### src/rtl/wayfarer_pkg.sv
// Purpose : shared types and default sizing for the destination picker and the PRNG it drives.
// Latency : n/a (package only).
// Backpressure: n/a (package only).
// Contents: FSM state enum and the default RAND_W / NUM_DEST constants, which the PRNG
//           instantiation reuses so both blocks agree on index width and destination count.
package wayfarer_pkg;

  localparam int DEF_RAND_W   = 4;
  localparam int DEF_NUM_DEST = 12;
  localparam int STAT_W       = 16;

  typedef enum logic [2:0] {
    IDLE      = 3'd0,
    REQ       = 3'd1,
    WAIT_RESP = 3'd2,
    FALLBACK  = 3'd3,
    HOLD      = 3'd4
  } pick_state_e;

endpackage

### src/rtl/rr_pointer.sv
// Purpose : modulo-N round-robin pointer; offers the current value, or the one after it when
//           the current value equals skip_i.
// Latency : pick_o is combinational from the pointer and skip_i; advance takes effect next cycle.
// Backpressure: none; the pointer only moves when adv_i is pulsed.
// Ports   : clk, reset (sync, active-high) | adv_i: step past the value on pick_o |
//           skip_i: value that must not be offered | pick_o: value to issue.
module rr_pointer #(
  parameter int W = 4,
  parameter int N = 12
) (
  input  logic         clk,
  input  logic         reset,
  input  logic         adv_i,
  input  logic [W-1:0] skip_i,
  output logic [W-1:0] pick_o
);

  localparam logic [W-1:0] LAST = W'(N - 1);

  logic [W-1:0] rr_q, rr_d;
  logic [W-1:0] rr_inc;
  logic [W-1:0] pick_inc;

  always_comb begin
    rr_inc = (rr_q == LAST) ? '0 : rr_q + W'(1);
    // With N >= 2 the skipped-to value can never collide with skip_i again.
    pick_o = (rr_q == skip_i) ? rr_inc : rr_q;
    pick_inc = (pick_o == LAST) ? '0 : pick_o + W'(1);
    rr_d = adv_i ? pick_inc : rr_q;
  end

  always_ff @(posedge clk) begin
    if (reset) begin
      rr_q <= '0;
    end else begin
      rr_q <= rr_d;
    end
  end

endmodule

### src/rtl/random_dest_picker.sv
// Purpose : turns PRNG numbers into a legal destination (< NUM_DEST, != own_id), with a
//           round-robin fallback after MAX_RETRY failed attempts.
// Latency : best case 4 cycles from pick_req to dest_valid; worst case bounded by
//           MAX_RETRY * (RESP_TIMEOUT + 1) + 3 cycles.
// Backpressure: dest/dest_fallback held stable with dest_valid until dest_ready; no PRNG
//           requests are issued while holding.
// Ports   : clk, reset (sync, active-high) | pick_req, own_id: start a pick |
//           prng_next/prng_exclude/prng_valid/prng_number: PRNG handshake |
//           dest_valid/dest_ready/dest/dest_fallback: result handshake.
// Option  : define RANDOM_DEST_PICKER_STATS_EN to add saturating stat_attempts/stat_fallbacks.
module random_dest_picker
  import wayfarer_pkg::*;
#(
  parameter int RAND_W       = DEF_RAND_W,
  parameter int NUM_DEST     = DEF_NUM_DEST,
  parameter int MAX_RETRY    = 4,
  parameter int RESP_TIMEOUT = 3
) (
  input  logic              clk,
  input  logic              reset,
  input  logic              pick_req,
  input  logic [RAND_W-1:0] own_id,
  output logic              prng_next,
  output logic [RAND_W-1:0] prng_exclude,
  input  logic              prng_valid,
  input  logic [RAND_W-1:0] prng_number,
  output logic              dest_valid,
  input  logic              dest_ready,
  output logic [RAND_W-1:0] dest,
  output logic              dest_fallback
`ifdef RANDOM_DEST_PICKER_STATS_EN
  ,
  output logic [STAT_W-1:0] stat_attempts,
  output logic [STAT_W-1:0] stat_fallbacks
`endif
);

  localparam int RTY_W = $clog2(MAX_RETRY + 1);
  localparam int TMO_W = $clog2(RESP_TIMEOUT);
  // One extra bit so NUM_DEST == 2**RAND_W is representable in the range check.
  localparam logic [RAND_W:0]  NUM_DEST_X = (RAND_W + 1)'(NUM_DEST);
  localparam logic [RTY_W-1:0] RTY_LAST   = RTY_W'(MAX_RETRY);
  localparam logic [TMO_W-1:0] TMO_LAST   = TMO_W'(RESP_TIMEOUT - 1);

  pick_state_e       state_q, state_d;
  logic [RAND_W-1:0] own_q, own_d;
  logic [RAND_W-1:0] dest_q, dest_d;
  logic              fb_q, fb_d;
  logic [RTY_W-1:0]  retry_q, retry_d;
  logic [TMO_W-1:0]  tmo_q, tmo_d;
  logic [RTY_W-1:0]  retry_inc;
  logic              num_ok;
  logic              attempt_fail;
  logic              rr_adv;
  logic [RAND_W-1:0] rr_pick;

  rr_pointer #(
    .W (RAND_W),
    .N (NUM_DEST)
  ) u_rr (
    .clk    (clk),
    .reset  (reset),
    .adv_i  (rr_adv),
    .skip_i (own_q),
    .pick_o (rr_pick)
  );

  always_comb begin
    state_d      = state_q;
    own_d        = own_q;
    dest_d       = dest_q;
    fb_d         = fb_q;
    retry_d      = retry_q;
    tmo_d        = tmo_q;
    attempt_fail = 1'b0;
    rr_adv       = 1'b0;
    prng_next    = 1'b0;
    retry_inc    = retry_q + RTY_W'(1);
    // Out-of-range values are rejected outright, never folded into range.
    num_ok       = ({1'b0, prng_number} < NUM_DEST_X) && (prng_number != own_q);

    case (state_q)
      IDLE: begin
        if (pick_req) begin
          own_d   = own_id;
          retry_d = '0;
          state_d = REQ;
        end
      end
      REQ: begin
        prng_next = 1'b1;
        tmo_d     = '0;
        state_d   = WAIT_RESP;
      end
      WAIT_RESP: begin
        if (prng_valid) begin
          if (num_ok) begin
            dest_d  = prng_number;
            fb_d    = 1'b0;
            state_d = HOLD;
          end else begin
            attempt_fail = 1'b1;
          end
        end else if (tmo_q == TMO_LAST) begin
          attempt_fail = 1'b1;
        end else begin
          tmo_d = tmo_q + TMO_W'(1);
        end
        if (attempt_fail) begin
          retry_d = retry_inc;
          state_d = (retry_inc == RTY_LAST) ? FALLBACK : REQ;
        end
      end
      FALLBACK: begin
        dest_d  = rr_pick;
        fb_d    = 1'b1;
        rr_adv  = 1'b1;
        state_d = HOLD;
      end
      HOLD: begin
        if (dest_ready) begin
          state_d = IDLE;
        end
      end
      default: state_d = IDLE;
    endcase
  end

  always_ff @(posedge clk) begin
    if (reset) begin
      state_q <= IDLE;
      own_q   <= '0;
      dest_q  <= '0;
      fb_q    <= 1'b0;
      retry_q <= '0;
      tmo_q   <= '0;
    end else begin
      state_q <= state_d;
      own_q   <= own_d;
      dest_q  <= dest_d;
      fb_q    <= fb_d;
      retry_q <= retry_d;
      tmo_q   <= tmo_d;
    end
  end

  assign dest_valid    = (state_q == HOLD);
  assign dest          = dest_q;
  assign dest_fallback = fb_q;
  assign prng_exclude  = own_q;

`ifdef RANDOM_DEST_PICKER_STATS_EN
  logic [STAT_W-1:0] att_q, fbk_q;

  always_ff @(posedge clk) begin
    if (reset) begin
      att_q <= '0;
      fbk_q <= '0;
    end else begin
      if ((state_q == REQ) && (att_q != {STAT_W{1'b1}})) begin
        att_q <= att_q + STAT_W'(1);
      end
      if ((state_q == FALLBACK) && (fbk_q != {STAT_W{1'b1}})) begin
        fbk_q <= fbk_q + STAT_W'(1);
      end
    end
  end

  assign stat_attempts  = att_q;
  assign stat_fallbacks = fbk_q;
`endif

endmodule

### config.mk
export PLATFORM = asap7
export DESIGN_NAME = random_dest_picker
export DESIGN_NICKNAME = d
export VERILOG_FILES = /design/src/rtl/wayfarer_pkg.sv /design/src/rtl/rr_pointer.sv /design/src/rtl/random_dest_picker.sv
export SDC_FILE = /design/constraint.sdc
export NUM_CORES = 1
export LEC_CHECK = 0
export ABC_AREA = 1
export BUFFER_PORTS_ARGS = -buffer_cell BUFx2_ASAP7_75t_R
export CORE_ASPECT_RATIO = 1.1
export CORE_MARGIN = 3
export CORE_UTILIZATION = 30
export CORNER = BC
export CTS_CLUSTER_DIAMETER = 30
export DETAILED_ROUTE_END_ITERATION = 6
export PLACE_DENSITY_LB_ADDON = 0.12
export RECOVER_POWER = 25
export SLEW_MARGIN = 40
export SYNTH_ARGS = -nofsm -noshare
export SYNTH_HDL_FRONTEND = slang
export SYNTH_HIERARCHICAL = 1
export SYNTH_MINIMUM_KEEP_SIZE = 0
export SYNTH_SLANG_ARGS = --single-unit
export TNS_END_PERCENT = 100
### constraint.sdc
# times in ps, capacitances in fF
create_clock -name clk -period 195 [get_ports clk]
set_input_delay 19.5 -clock clk [delete_from_list [all_inputs] [get_ports clk]]
set_output_delay 19.5 -clock clk [all_outputs]
set_load 2 [all_outputs]
==> summary.txt, run 1 <==
Critical path
  • Critical Path Sink Type: register
  • CP cell instances: INVx1 > XNOR2x2 > NOR2x2 > NAND2x1 > OAI21x1 > NAND2x2 > NAND2x1 > OA21x2 > AOI21x1
  • R2R setup slack: 9 ps
  • Worst EP required: 221 ps
  • WP data arrival: 212 ps
  • Worst R2R End: dest[3]$_SDFFE_PP0P_
  • Worst Setup Start Kind: register
  • Crit path max fanout: 4
  • Worst path most repeated cell: NAND2x1
  • Crit-path max cell delay: 42 ps
  • Worst path slowest cell: DFFHQNx1
  • WS Path Type: reg2reg
  • R2R cell count: 9
  • Reg2reg start: prng_exclude[2]$_SDFFE_PP0P_

Clock tree
  • # resized after CTS: 0
  • Post-CTS Setup Bufs: 0
  • Max clock buf depth: 2
  • Hold-fix buffers, CTS: 0
  • CTS tree: done
  • H-tree depth: 1
  • Clock latency on the worst-skew pair: 36 ps
  • Clock Sinks: 21
  • Clock transition at path regs: 28 ps
  • Root Buffer: BUFx2
  • CTS Buf Count: 3

Yosys
  • Cell count after synthesis: 201
  • Yosys top cell area share: 24.7%
  • YS warnings: 33
  • Mapped Nets: 214
  • Synth area leaders: DFFHQNx1 (25%), AOI21x1 (9.9%), OAI21x1 (6.6%)
  • Mapped cell area: 24.8 sq um
  • Yosys reg bits: 21
  • Mean Syn Cell Area: 0.124 sq um
  • Sequential-to-total area share from yosys stat: 24.7%
  • Post-synth cell types: 31
  • Largest area contributor in the netlist: DFFHQNx1

Pwr
  • Pwr Total: 0.577 mW
  • Power Density: 20,000 mW/mm^2
  • Cell leakage power: 18.3 nW
  • Worst VDD drop: 4170 uV

Placed design
  • Place WS: 9.04 ps
  • Placer Congestion: 0.514
  • PortBufs: 23
  • Dpl hpwl: 424 um

STA
  • Fin. Hold Viols: 0
  • Post-route minimum period: 186 ps
  • Worst setup slack after layout: 8.69 ps
  • Worst Hold Slack: 3.34 ps
  • Relative slew margins: 75.8%
  • Final setup vio count: 0
  • Worst-Margin Slew: 77.6 ps
  • Peak Freq: 5.37 GHz
  • Fin crit share: 95.5%
  • RSZ-0062 raised after global routing: no
  • Setup TNS: 0 ps
  • Clk_skew: 3.01 ps
  • Final Max Slew Viols: 0

Global route
  • Vias in the first global route: 1,584
  • First-pass GRT wire length: 780 um
  • Largest net degree at the start of global routing: 12
  • Total track usage: 2.70%
  • GRT overflow: 0

Detailed routing
  • Final WL: 492 um
  • Total iterations of the first detailed-routing run: 2
  • Detailed router's first-iteration violation count: 23
  • Routed Antenna Nets: 0
  • Residual DRC count: 0
  • Routed wire per std cell: 1.65 um
  • Via count: 1,603
  • Via density: 5.36

Cells and area
  • P&R area growth vs syn: 16.2%
  • Inserted Diodes: 0
  • Most frequent cells in the layout: INVx1 (33), BUFx2 (27), AOI21x1 (21), DFFHQNx1 (21), NAND2x1 (18)
  • Layout cell share with drive strength beyond 1: 38.5%
  • Commonest non-fill, non-tap cell in the layout: INVx1
  • Nets: 245

Worst hold path
  • Hold EP: tmo_q[1]$_SDFFE_PP0P_
  • Hold crit path type: in2reg
  • Hold path depth: 3
  • Worst Hold Launch: prng_valid

Die
  • Die H: 15.5 um
  • Row count: 34
  • Die area: 228 sq um
  • # IOs: 24
  • Core area: 79.3 sq um
  • Initial Utilization: 31.3%
  • Die W: 14.7 um

Status
  • Status: complete, no violations

Job
  • Max-cap violation count: 0
==> registers in the layout, indices dropped and copies added, names as in the netlist <==
signal / cells
dest: 4
dest_fallback: 1
prng_exclude: 4
retry_q: 3
state_q: 3
tmo_q: 2
u_rr/rr_q: 4
==> report_power, final <==
part | internal [mW] | switching [mW] | leakage [nW]
Combinational | 0.124 | 0.164 | 14.7
Sequential | 0.189 | 0.0164 | 3.44
Clock | 0.0276 | 0.0553 | 0.174
==> worst max path at each step <==
| stage | start | endpoint | slack [ps] | cells after the start |
|---|---|---|---|---|
| after global placement | prng_exclude[2]$_SDFFE_PP0P_ | u_rr/rr_q[3]$_SDFFE_PP0P_ | 10 | 8 |
| after global routing | prng_exclude[2]$_SDFFE_PP0P_ | dest[3]$_SDFFE_PP0P_ | 0.8 | 9 |
| after floorplan | prng_exclude[2]$_SDFFE_PP0P_ | u_rr/rr_q[3]$_SDFFE_PP0P_ | 5 | 8 |
| final | prng_exclude[2]$_SDFFE_PP0P_ | dest[3]$_SDFFE_PP0P_ | 9 | 9 |
| after CTS | prng_exclude[2]$_SDFFE_PP0P_ | dest[3]$_SDFFE_PP0P_ | 6 | 9 |
| after detailed placement | prng_exclude[2]$_SDFFE_PP0P_ | u_rr/rr_q[3]$_SDFFE_PP0P_ | 9 | 8 |
==> cell usage after synthesis (all sizes together) <==
master,n
OA21,8
AND2,2
BUF,9
AOI22,1
DFFHQN,21
NOR3,2
OA211,4
XNOR2,8
OAI21,14
INV,38
OR4,2
NAND3,8
XOR2,8
NAND2,23
AO21,5
AOI221,1
AND3,11
NOR2,14
OR3,1
AOI21,21
==> routing by layer <==
layer | vias up | wire length (um) | part of all wire [%] | GRT usage, %
M7 | - | 0 | 0 | 0
M6 | 0 | 0 | 0 | 0
M5 | 0 | 22 | 4.5 | 1.11
M4 | 9 | 43 | 8.7 | 1.51
M3 | 34 | 217 | 44 | 4.71
M2 | 859 | 207 | 42 | 5.92
M1 | 701 | - | - | -
==> per-stage QoR <==
step | util, % | instances | cell area, sq um
CTS | 36.4 | 299 | 28.9
finish | 36.4 | 299 | 28.9
floorplan | - | 201 | 24.8
detailed placement | 36.0 | 295 | 28.6
global route | 36.4 | 299 | 28.9
global placement | 36.0 | 295 | 28.6
==> logic make-up (layout without fill, tap and decap cells) <==
logic type | after synthesis | in the layout | share of synthesized area [%]
AOI/OAI and AO/OA | 54 | 54 | 24.8
buffers and inverters | 47 | 77 | 11.2
DFF | 21 | 21 | 24.7
and+or+nand+nor | 63 | 63 | 29.0
xor gates and xnor gates | 16 | 16 | 10.3
==> area by class of cell <==
class,count,area (sq um)
fillers,425,50.5
multi-input cells,133,15.9
flip-flops and latches,21,6.12
repair buffers,35,2.73
well taps,68,1.98
inverters,38,1.81
clock buffers,4,0.292
==> worst max-delay path, delay by kind of cell (launching register included) <==
family / cells / cell delay [ps]
simple gates: 4 / 54
flops: 1 / 42
compound gates: 3 / 35
xor+xnor: 1 / 27
buf+inv: 1 / 18
Note: power is estimated with default switching activity, not from simulation.
==> inputs of run 2 (changes only) <==
--- a/config.mk
+++ b/config.mk
@@ -8,7 +8,7 @@
 export ABC_AREA = 1
 export BUFFER_PORTS_ARGS = -buffer_cell BUFx2_ASAP7_75t_R
 export CORE_ASPECT_RATIO = 1.1
-export CORE_MARGIN = 3
+export CORE_MARGIN = 0.5
 export CORE_UTILIZATION = 30
 export CORNER = BC
 export CTS_CLUSTER_DIAMETER = 30
==> run 2 against run 1 <==
  * Clock-buffer cell count did not move
  * Sequential power barely moved
  * Highest routed layer unchanged
  * First-iteration DRC count fell by 61%
  * Flip-flop and latch count did not move
  * Utilization fell by 0.48 points
  * Clock skew rose by 0.89 ps
  * Fmax rose by 1.0%
  * Power rose by 5.5%
  * Non-clock buffer count did not move
  * Largest power group unchanged
==> summary.txt, run 2 (synthesized netlist as in run 1, its figures left out) <==
Cells and area
  • P&R area growth vs syn: 17.3%
  • Inserted Diodes: 0
  • Nets: 245
  • Most frequent cells in the layout: INVx1 (29), BUFx2 (26), AOI21x1 (21), DFFHQNx1 (21), NAND2x1 (18)
  • Commonest non-fill, non-tap cell in the layout: INVx1
  • Layout cell share with drive strength beyond 1: 40.3%

Pwr
  • Worst VDD drop: 3430 uV
  • Switching part of the total: 39.2%
  • Pwr Total: 0.609 mW
  • Sequential Power Share: 34.0%
  • Clk pwr share: 18.4%
  • Power Density: 20,900 mW/mm^2
  • P_sw: 0.239 mW
  • Cell leakage power: 18.6 nW
  • Logic pwr share: 47.6%
  • Internal power: 0.370 mW

Placed design
  • PortBufs: 23
  • Placer Congestion: 0.497
  • Dpl hpwl: 362 um

Critical path
  • WP data arrival: 165 ps
  • Crit-path max cell delay: 57 ps
  • Critical Path Sink Type: output port
  • Worst path slowest cell: DFFHQNx1
  • Worst EP required: 176 ps
  • Crit path max fanout: 7
  • Worst Setup Start Kind: register
  • WS Path Type: reg2out
  • CP cell instances: INVx1 > AND3x1 > BUFx2

Global route
  • Largest net degree at the start of global routing: 13
  • M4 usage: 1.16%
  • GRT overflow: 0
  • M2 usage: 13.4%
  • Most Used Layer, Global Route: M2
  • First-pass GRT wire length: 721 um
  • M3 Use GR: 11.7%
  • Vias in the first global route: 1,603
  • Total track usage: 5.75%

Die
  • Core area: 81.1 sq um
  • Die area: 102 sq um
  • Row count: 35
  • Initial Utilization: 30.6%
  • Die H: 10.5 um
  • # IOs: 24
  • Die W: 9.67 um

Detailed routing
  • Wire length on M3: 213 um
  • DRT M2 WL: 190 um
  • Total iterations of the first detailed-routing run: 2
  • WL M4: 16 um
  • Residual DRC count: 0
  • Via density: 5.29
  • Detailed router's first-iteration violation count: 9
  • Routed wire per std cell: 1.43 um
  • Final WL: 429 um
  • Routed Antenna Nets: 0
  • Via count: 1,592

STA
  • Setup TNS: 0 ps
  • Peak Freq: 5.42 GHz
  • Final setup vio count: 0
  • RSZ-0062 raised after global routing: no
  • Clk_skew: 3.90 ps
  • Fin. Hold Viols: 0
  • Relative slew margins: 75.4%
  • Final Max Slew Viols: 0
  • Fin crit share: 94.6%
  • Post-route minimum period: 184 ps
  • Worst-Margin Slew: 78.8 ps

Clock tree
  • Clock latency on the worst-skew pair: 37 ps
  • H-tree depth: 1
  • Clock transition at path regs: 31 ps
  • Clock Sinks: 21
  • Root Buffer: BUFx2
  • Post-CTS Setup Bufs: 0
  • Max clock buf depth: 2
  • CTS tree: done
  • CTS Buf Count: 3

Status
  • Status: complete, no violations

Job
  • Max-cap violation count: 0

Worst hold path
  • Hold crit path type: in2reg
## run 2: repair_timing
item	4_1_cts	5_1_grt
endpoints found under the setup margin	0	3
gates resized for setup	0	4
hold buffers	0	0
## run 2: final timing paths
check,start,endpoint,slack [ps],depth (start not counted)
setup / recovery,state_q[0]$_SDFFE_PP0P_,prng_next,11,3
hold / removal,prng_valid,tmo_q[1]$_SDFFE_PP0P_,2,3
setup reg to reg,prng_exclude[2]$_SDFFE_PP0P_,dest[3]$_SDFFE_PP0P_,12,9
hold reg to reg,dest[0]$_SDFFE_PP0P_,dest[0]$_SDFFE_PP0P_,46,3
## run 2: per-stage QoR
| step | std cells | setup slack, ps | area, sq um | utilization (%) | hold slack, ps |
|---|---|---|---|---|---|
| CTS | 301 | 5.62 | 29.1 | 35.8 | 0.602 |
| detailed placement | 297 | 10.1 | 28.6 | 35.3 | 43.6 |
| finish | 301 | 10.6 | 29.1 | 35.9 | 2.00 |
| global route | 301 | 2.11 | 29.1 | 35.9 | 0.746 |
| global placement | 297 | 9.88 | 28.6 | 35.3 | 43.4 |
| floorplan | 201 | 5.16 | 24.8 | - | 14.2 |
## run 2: cell type report
type                    count  area [sq um]
fillers                   429          52.0
repair buffers             35          2.73
inverters                  38          1.87
flip-flops and latches     21          6.12
multi-input cells         133          15.9
clock buffers               4         0.452
well taps                  70          2.04
## run 2: metal layers
layer / vias up / part of all wire [%]
M7: - / 0
M6: 0 / 0
M5: 0 / 1.9
M4: 12 / 3.7
M3: 42 / 50
M2: 837 / 44
M1: 701 / -
## run 2: power groups by stage
| stage | Combinational (mW) | Sequential [mW] | Clock, mW |
|---|---|---|---|
| floorplan | 0.246 | 0.213 | 0 |
| global placement | 0.291 | 0.212 | 0 |
| detailed placement | 0.291 | 0.212 | 0 |
| CTS | 0.292 | 0.206 | 0.116 |
| global route | 0.303 | 0.208 | 0.119 |
| finish | 0.290 | 0.207 | 0.112 |
## run 2: critical path: cells and delay by family (launching register included)
kind	cells	cell delay, ps
simple gates	1	30
flops	1	57
buf+inv	2	39
==> inputs of run 3 (changes only) <==
--- a/config.mk
+++ b/config.mk
@@ -7,6 +7,8 @@
 export LEC_CHECK = 0
 export ABC_AREA = 1
 export BUFFER_PORTS_ARGS = -buffer_cell BUFx2_ASAP7_75t_R
+export CELL_PAD_IN_SITES_DETAIL_PLACEMENT = 1
+export CELL_PAD_IN_SITES_GLOBAL_PLACEMENT = 1
 export CORE_ASPECT_RATIO = 1.1
 export CORE_MARGIN = 0.5
 export CORE_UTILIZATION = 30
==> run 3 against run 2 <==
  * Wire length is 2.6% higher
  * Utilization is 0.14 points lower
  * Fmax decreased by 1.1%
  * Combinational power about the same
  * Clock skew decreased by 0.41 ps
  * Worst hold slack improved by 1.0 ps
  * Final cell count increased by 0.33%
  * Clock-buffer cell count did not move
  * Non-clock buffer count up 1
  * Register-to-register slack worse by 3 ps
==> summary.txt, run 3 (synthesized netlist as in run 1, its figures left out) <==
Status
  • Status: complete, no violations

Critical path
  • Crit path capture: u_rr/rr_q[3]$_SDFFE_PP0P_
  • Crit path launch: prng_exclude[0]$_SDFFE_PP0P_
  • R2R setup slack: 9 ps
  • Crit path buf inv count: 1
  • Worst EP required: 222 ps
  • WP data arrival: 214 ps
  • R2R cell count: 8
  • Worst path top cell family by delay: simple AND/OR/NAND/NOR gates
  • Reg2reg start: prng_exclude[0]$_SDFFE_PP0P_
  • Worst Setup Start Kind: register
  • Crit path max fanout: 4
  • Crit-path max cell delay: 42 ps
  • Critical Path Sink Type: register
  • WS Path Type: reg2reg
  • CP cell instances: INVx1 > XOR2x2 > NAND2x2 > NOR2x2 > NAND3x1 > NAND2x1 > OR3x1 > AOI21x1
  • Worst R2R End: u_rr/rr_q[3]$_SDFFE_PP0P_
  • Worst path slowest cell: DFFHQNx1
  • Cell depth of the worst setup path: 8

STA
  • Peak Freq: 5.36 GHz
  • Fin. Hold Viols: 0
  • Post-route minimum period: 186 ps
  • Final setup vio count: 0
  • Setup TNS: 0 ps
  • Clk_skew: 3.50 ps
  • Relative slew margins: 79.1%
  • RSZ-0062 raised after global routing: no
  • Final Max Slew Viols: 0
  • Worst-Margin Slew: 66.9 ps
  • Fin crit share: 95.6%

Cells and area
  • Nets: 246
  • Most frequent cells in the layout: INVx1 (32), BUFx2 (27), AOI21x1 (21), DFFHQNx1 (21), NAND2x1 (18)
  • Inserted Diodes: 0
  • P&R area growth vs syn: 16.9%
  • Non-filler instance count after layout: 302
  • Layout cell share with drive strength beyond 1: 39.2%
  • Commonest non-fill, non-tap cell in the layout: INVx1

Global route
  • First-pass GRT wire length: 725 um
  • Largest net degree at the start of global routing: 12
  • Vias in the first global route: 1,629
  • GRT overflow: 0
  • Total track usage: 5.80%

Placed design
  • Dpl hpwl: 379 um
  • PortBufs: 23
  • Placed cell count: 298
  • Placer Congestion: 0.507

Die
  • Die W: 9.67 um
  • Initial Utilization: 30.6%
  • Row count: 35
  • Die area: 102 sq um
  • Die H: 10.5 um
  • Core area: 81.1 sq um
  • # IOs: 24

Detailed routing
  • Via count: 1,571
  • Via density: 5.20
  • Residual DRC count: 0
  • Routed wire per std cell: 1.46 um
  • Total iterations of the first detailed-routing run: 2
  • Detailed router's first-iteration violation count: 27
  • Routed Antenna Nets: 0
  • Final WL: 440 um

Clock tree
  • Clock latency on the worst-skew pair: 36 ps
  • CTS tree: done
  • Clock Sinks: 21
  • Root Buffer: BUFx2
  • H-tree depth: 1
  • # resized after CTS: 0
  • Clock transition at path regs: 29 ps
  • Hold-fix buffers, CTS: 0
  • Post-CTS Setup Bufs: 0
  • CTS Buf Count: 3
  • Max clock buf depth: 2

Pwr
  • Cell leakage power: 18.5 nW
  • P_sw: 0.233 mW
  • Logic pwr share: 50.8%
  • Worst VDD drop: 3450 uV
  • Internal power: 0.342 mW
  • Clk pwr share: 14.0%
  • Switching part of the total: 40.5%
  • Power Density: 19,800 mW/mm^2
  • Sequential Power Share: 35.2%

Job
  • Max-cap violation count: 0

Worst hold path
  • Hold crit path type: in2reg
run 3: routing by layer:
metal / vias to the layer above / wire (um) / track usage (%)
M4: 17 / 17 / 1.08
M7: - / 0 / 0
M1: 703 / - / -
M2: 809 / 183 / 12.8
M3: 42 / 229 / 12.4
M5: 0 / 10 / 1.57
M6: 0 / 0 / 0
run 3: how the worst min path moves through the flow:
stage | from | to | slack [ps] | cells past startpoint
3_5_place_dp | prng_valid | tmo_q[1]$_SDFFE_PP0P_ | 45 | 3
2_1_floorplan | reset | u_rr/rr_q[2]$_SDFFE_PP0P_ | 14 | 1
4_1_cts | prng_valid | tmo_q[1]$_SDFFE_PP0P_ | 3 | 3
5_1_grt | prng_valid | tmo_q[1]$_SDFFE_PP0P_ | 3 | 3
6_report | prng_valid | tmo_q[1]$_SDFFE_PP0P_ | 3 | 3
3_3_place_gp | prng_valid | tmo_q[1]$_SDFFE_PP0P_ | 44 | 3
run 3: worst min-delay path, stage by stage:
cell     delay [ps]
BUFx2            12
OR4x1            14
AOI21x1           7
run 3: power groups by stage:
stage / logic [mW] / registers [mW] / clock network (mW)
2_1_floorplan: 0.246 / 0.213 / 0
3_3_place_gp: 0.296 / 0.209 / 0
3_5_place_dp: 0.296 / 0.209 / 0
4_1_cts: 0.296 / 0.202 / 0.0847
5_1_grt: 0.307 / 0.204 / 0.0885
6_report: 0.292 / 0.202 / 0.0807
run 3: final cells by class:
class | count | area (sq um)
Fill cell | 500 | 52.1
Multi-Input combinational cell | 133 | 15.9
Sequential cell | 21 | 6.12
Timing Repair Buffer | 36 | 2.81
Tap cell | 70 | 2.04
Inverter | 38 | 1.82
Clock buffer | 4 | 0.292
run 3: through the flow:
stage	setup slack, ps	instance area (sq um)	total power, mW	util [%]	hold WS (ps)
6_report	8.51	29.0	0.575	35.8	3.04
5_1_grt	0.264	29.0	0.600	35.8	2.64
4_1_cts	6.00	29.0	0.583	35.7	2.55
3_5_place_dp	8.05	28.7	0.505	35.4	44.5
3_3_place_gp	8.84	28.7	0.505	35.4	44.0
2_1_floorplan	5.16	24.8	0.459	-	14.2
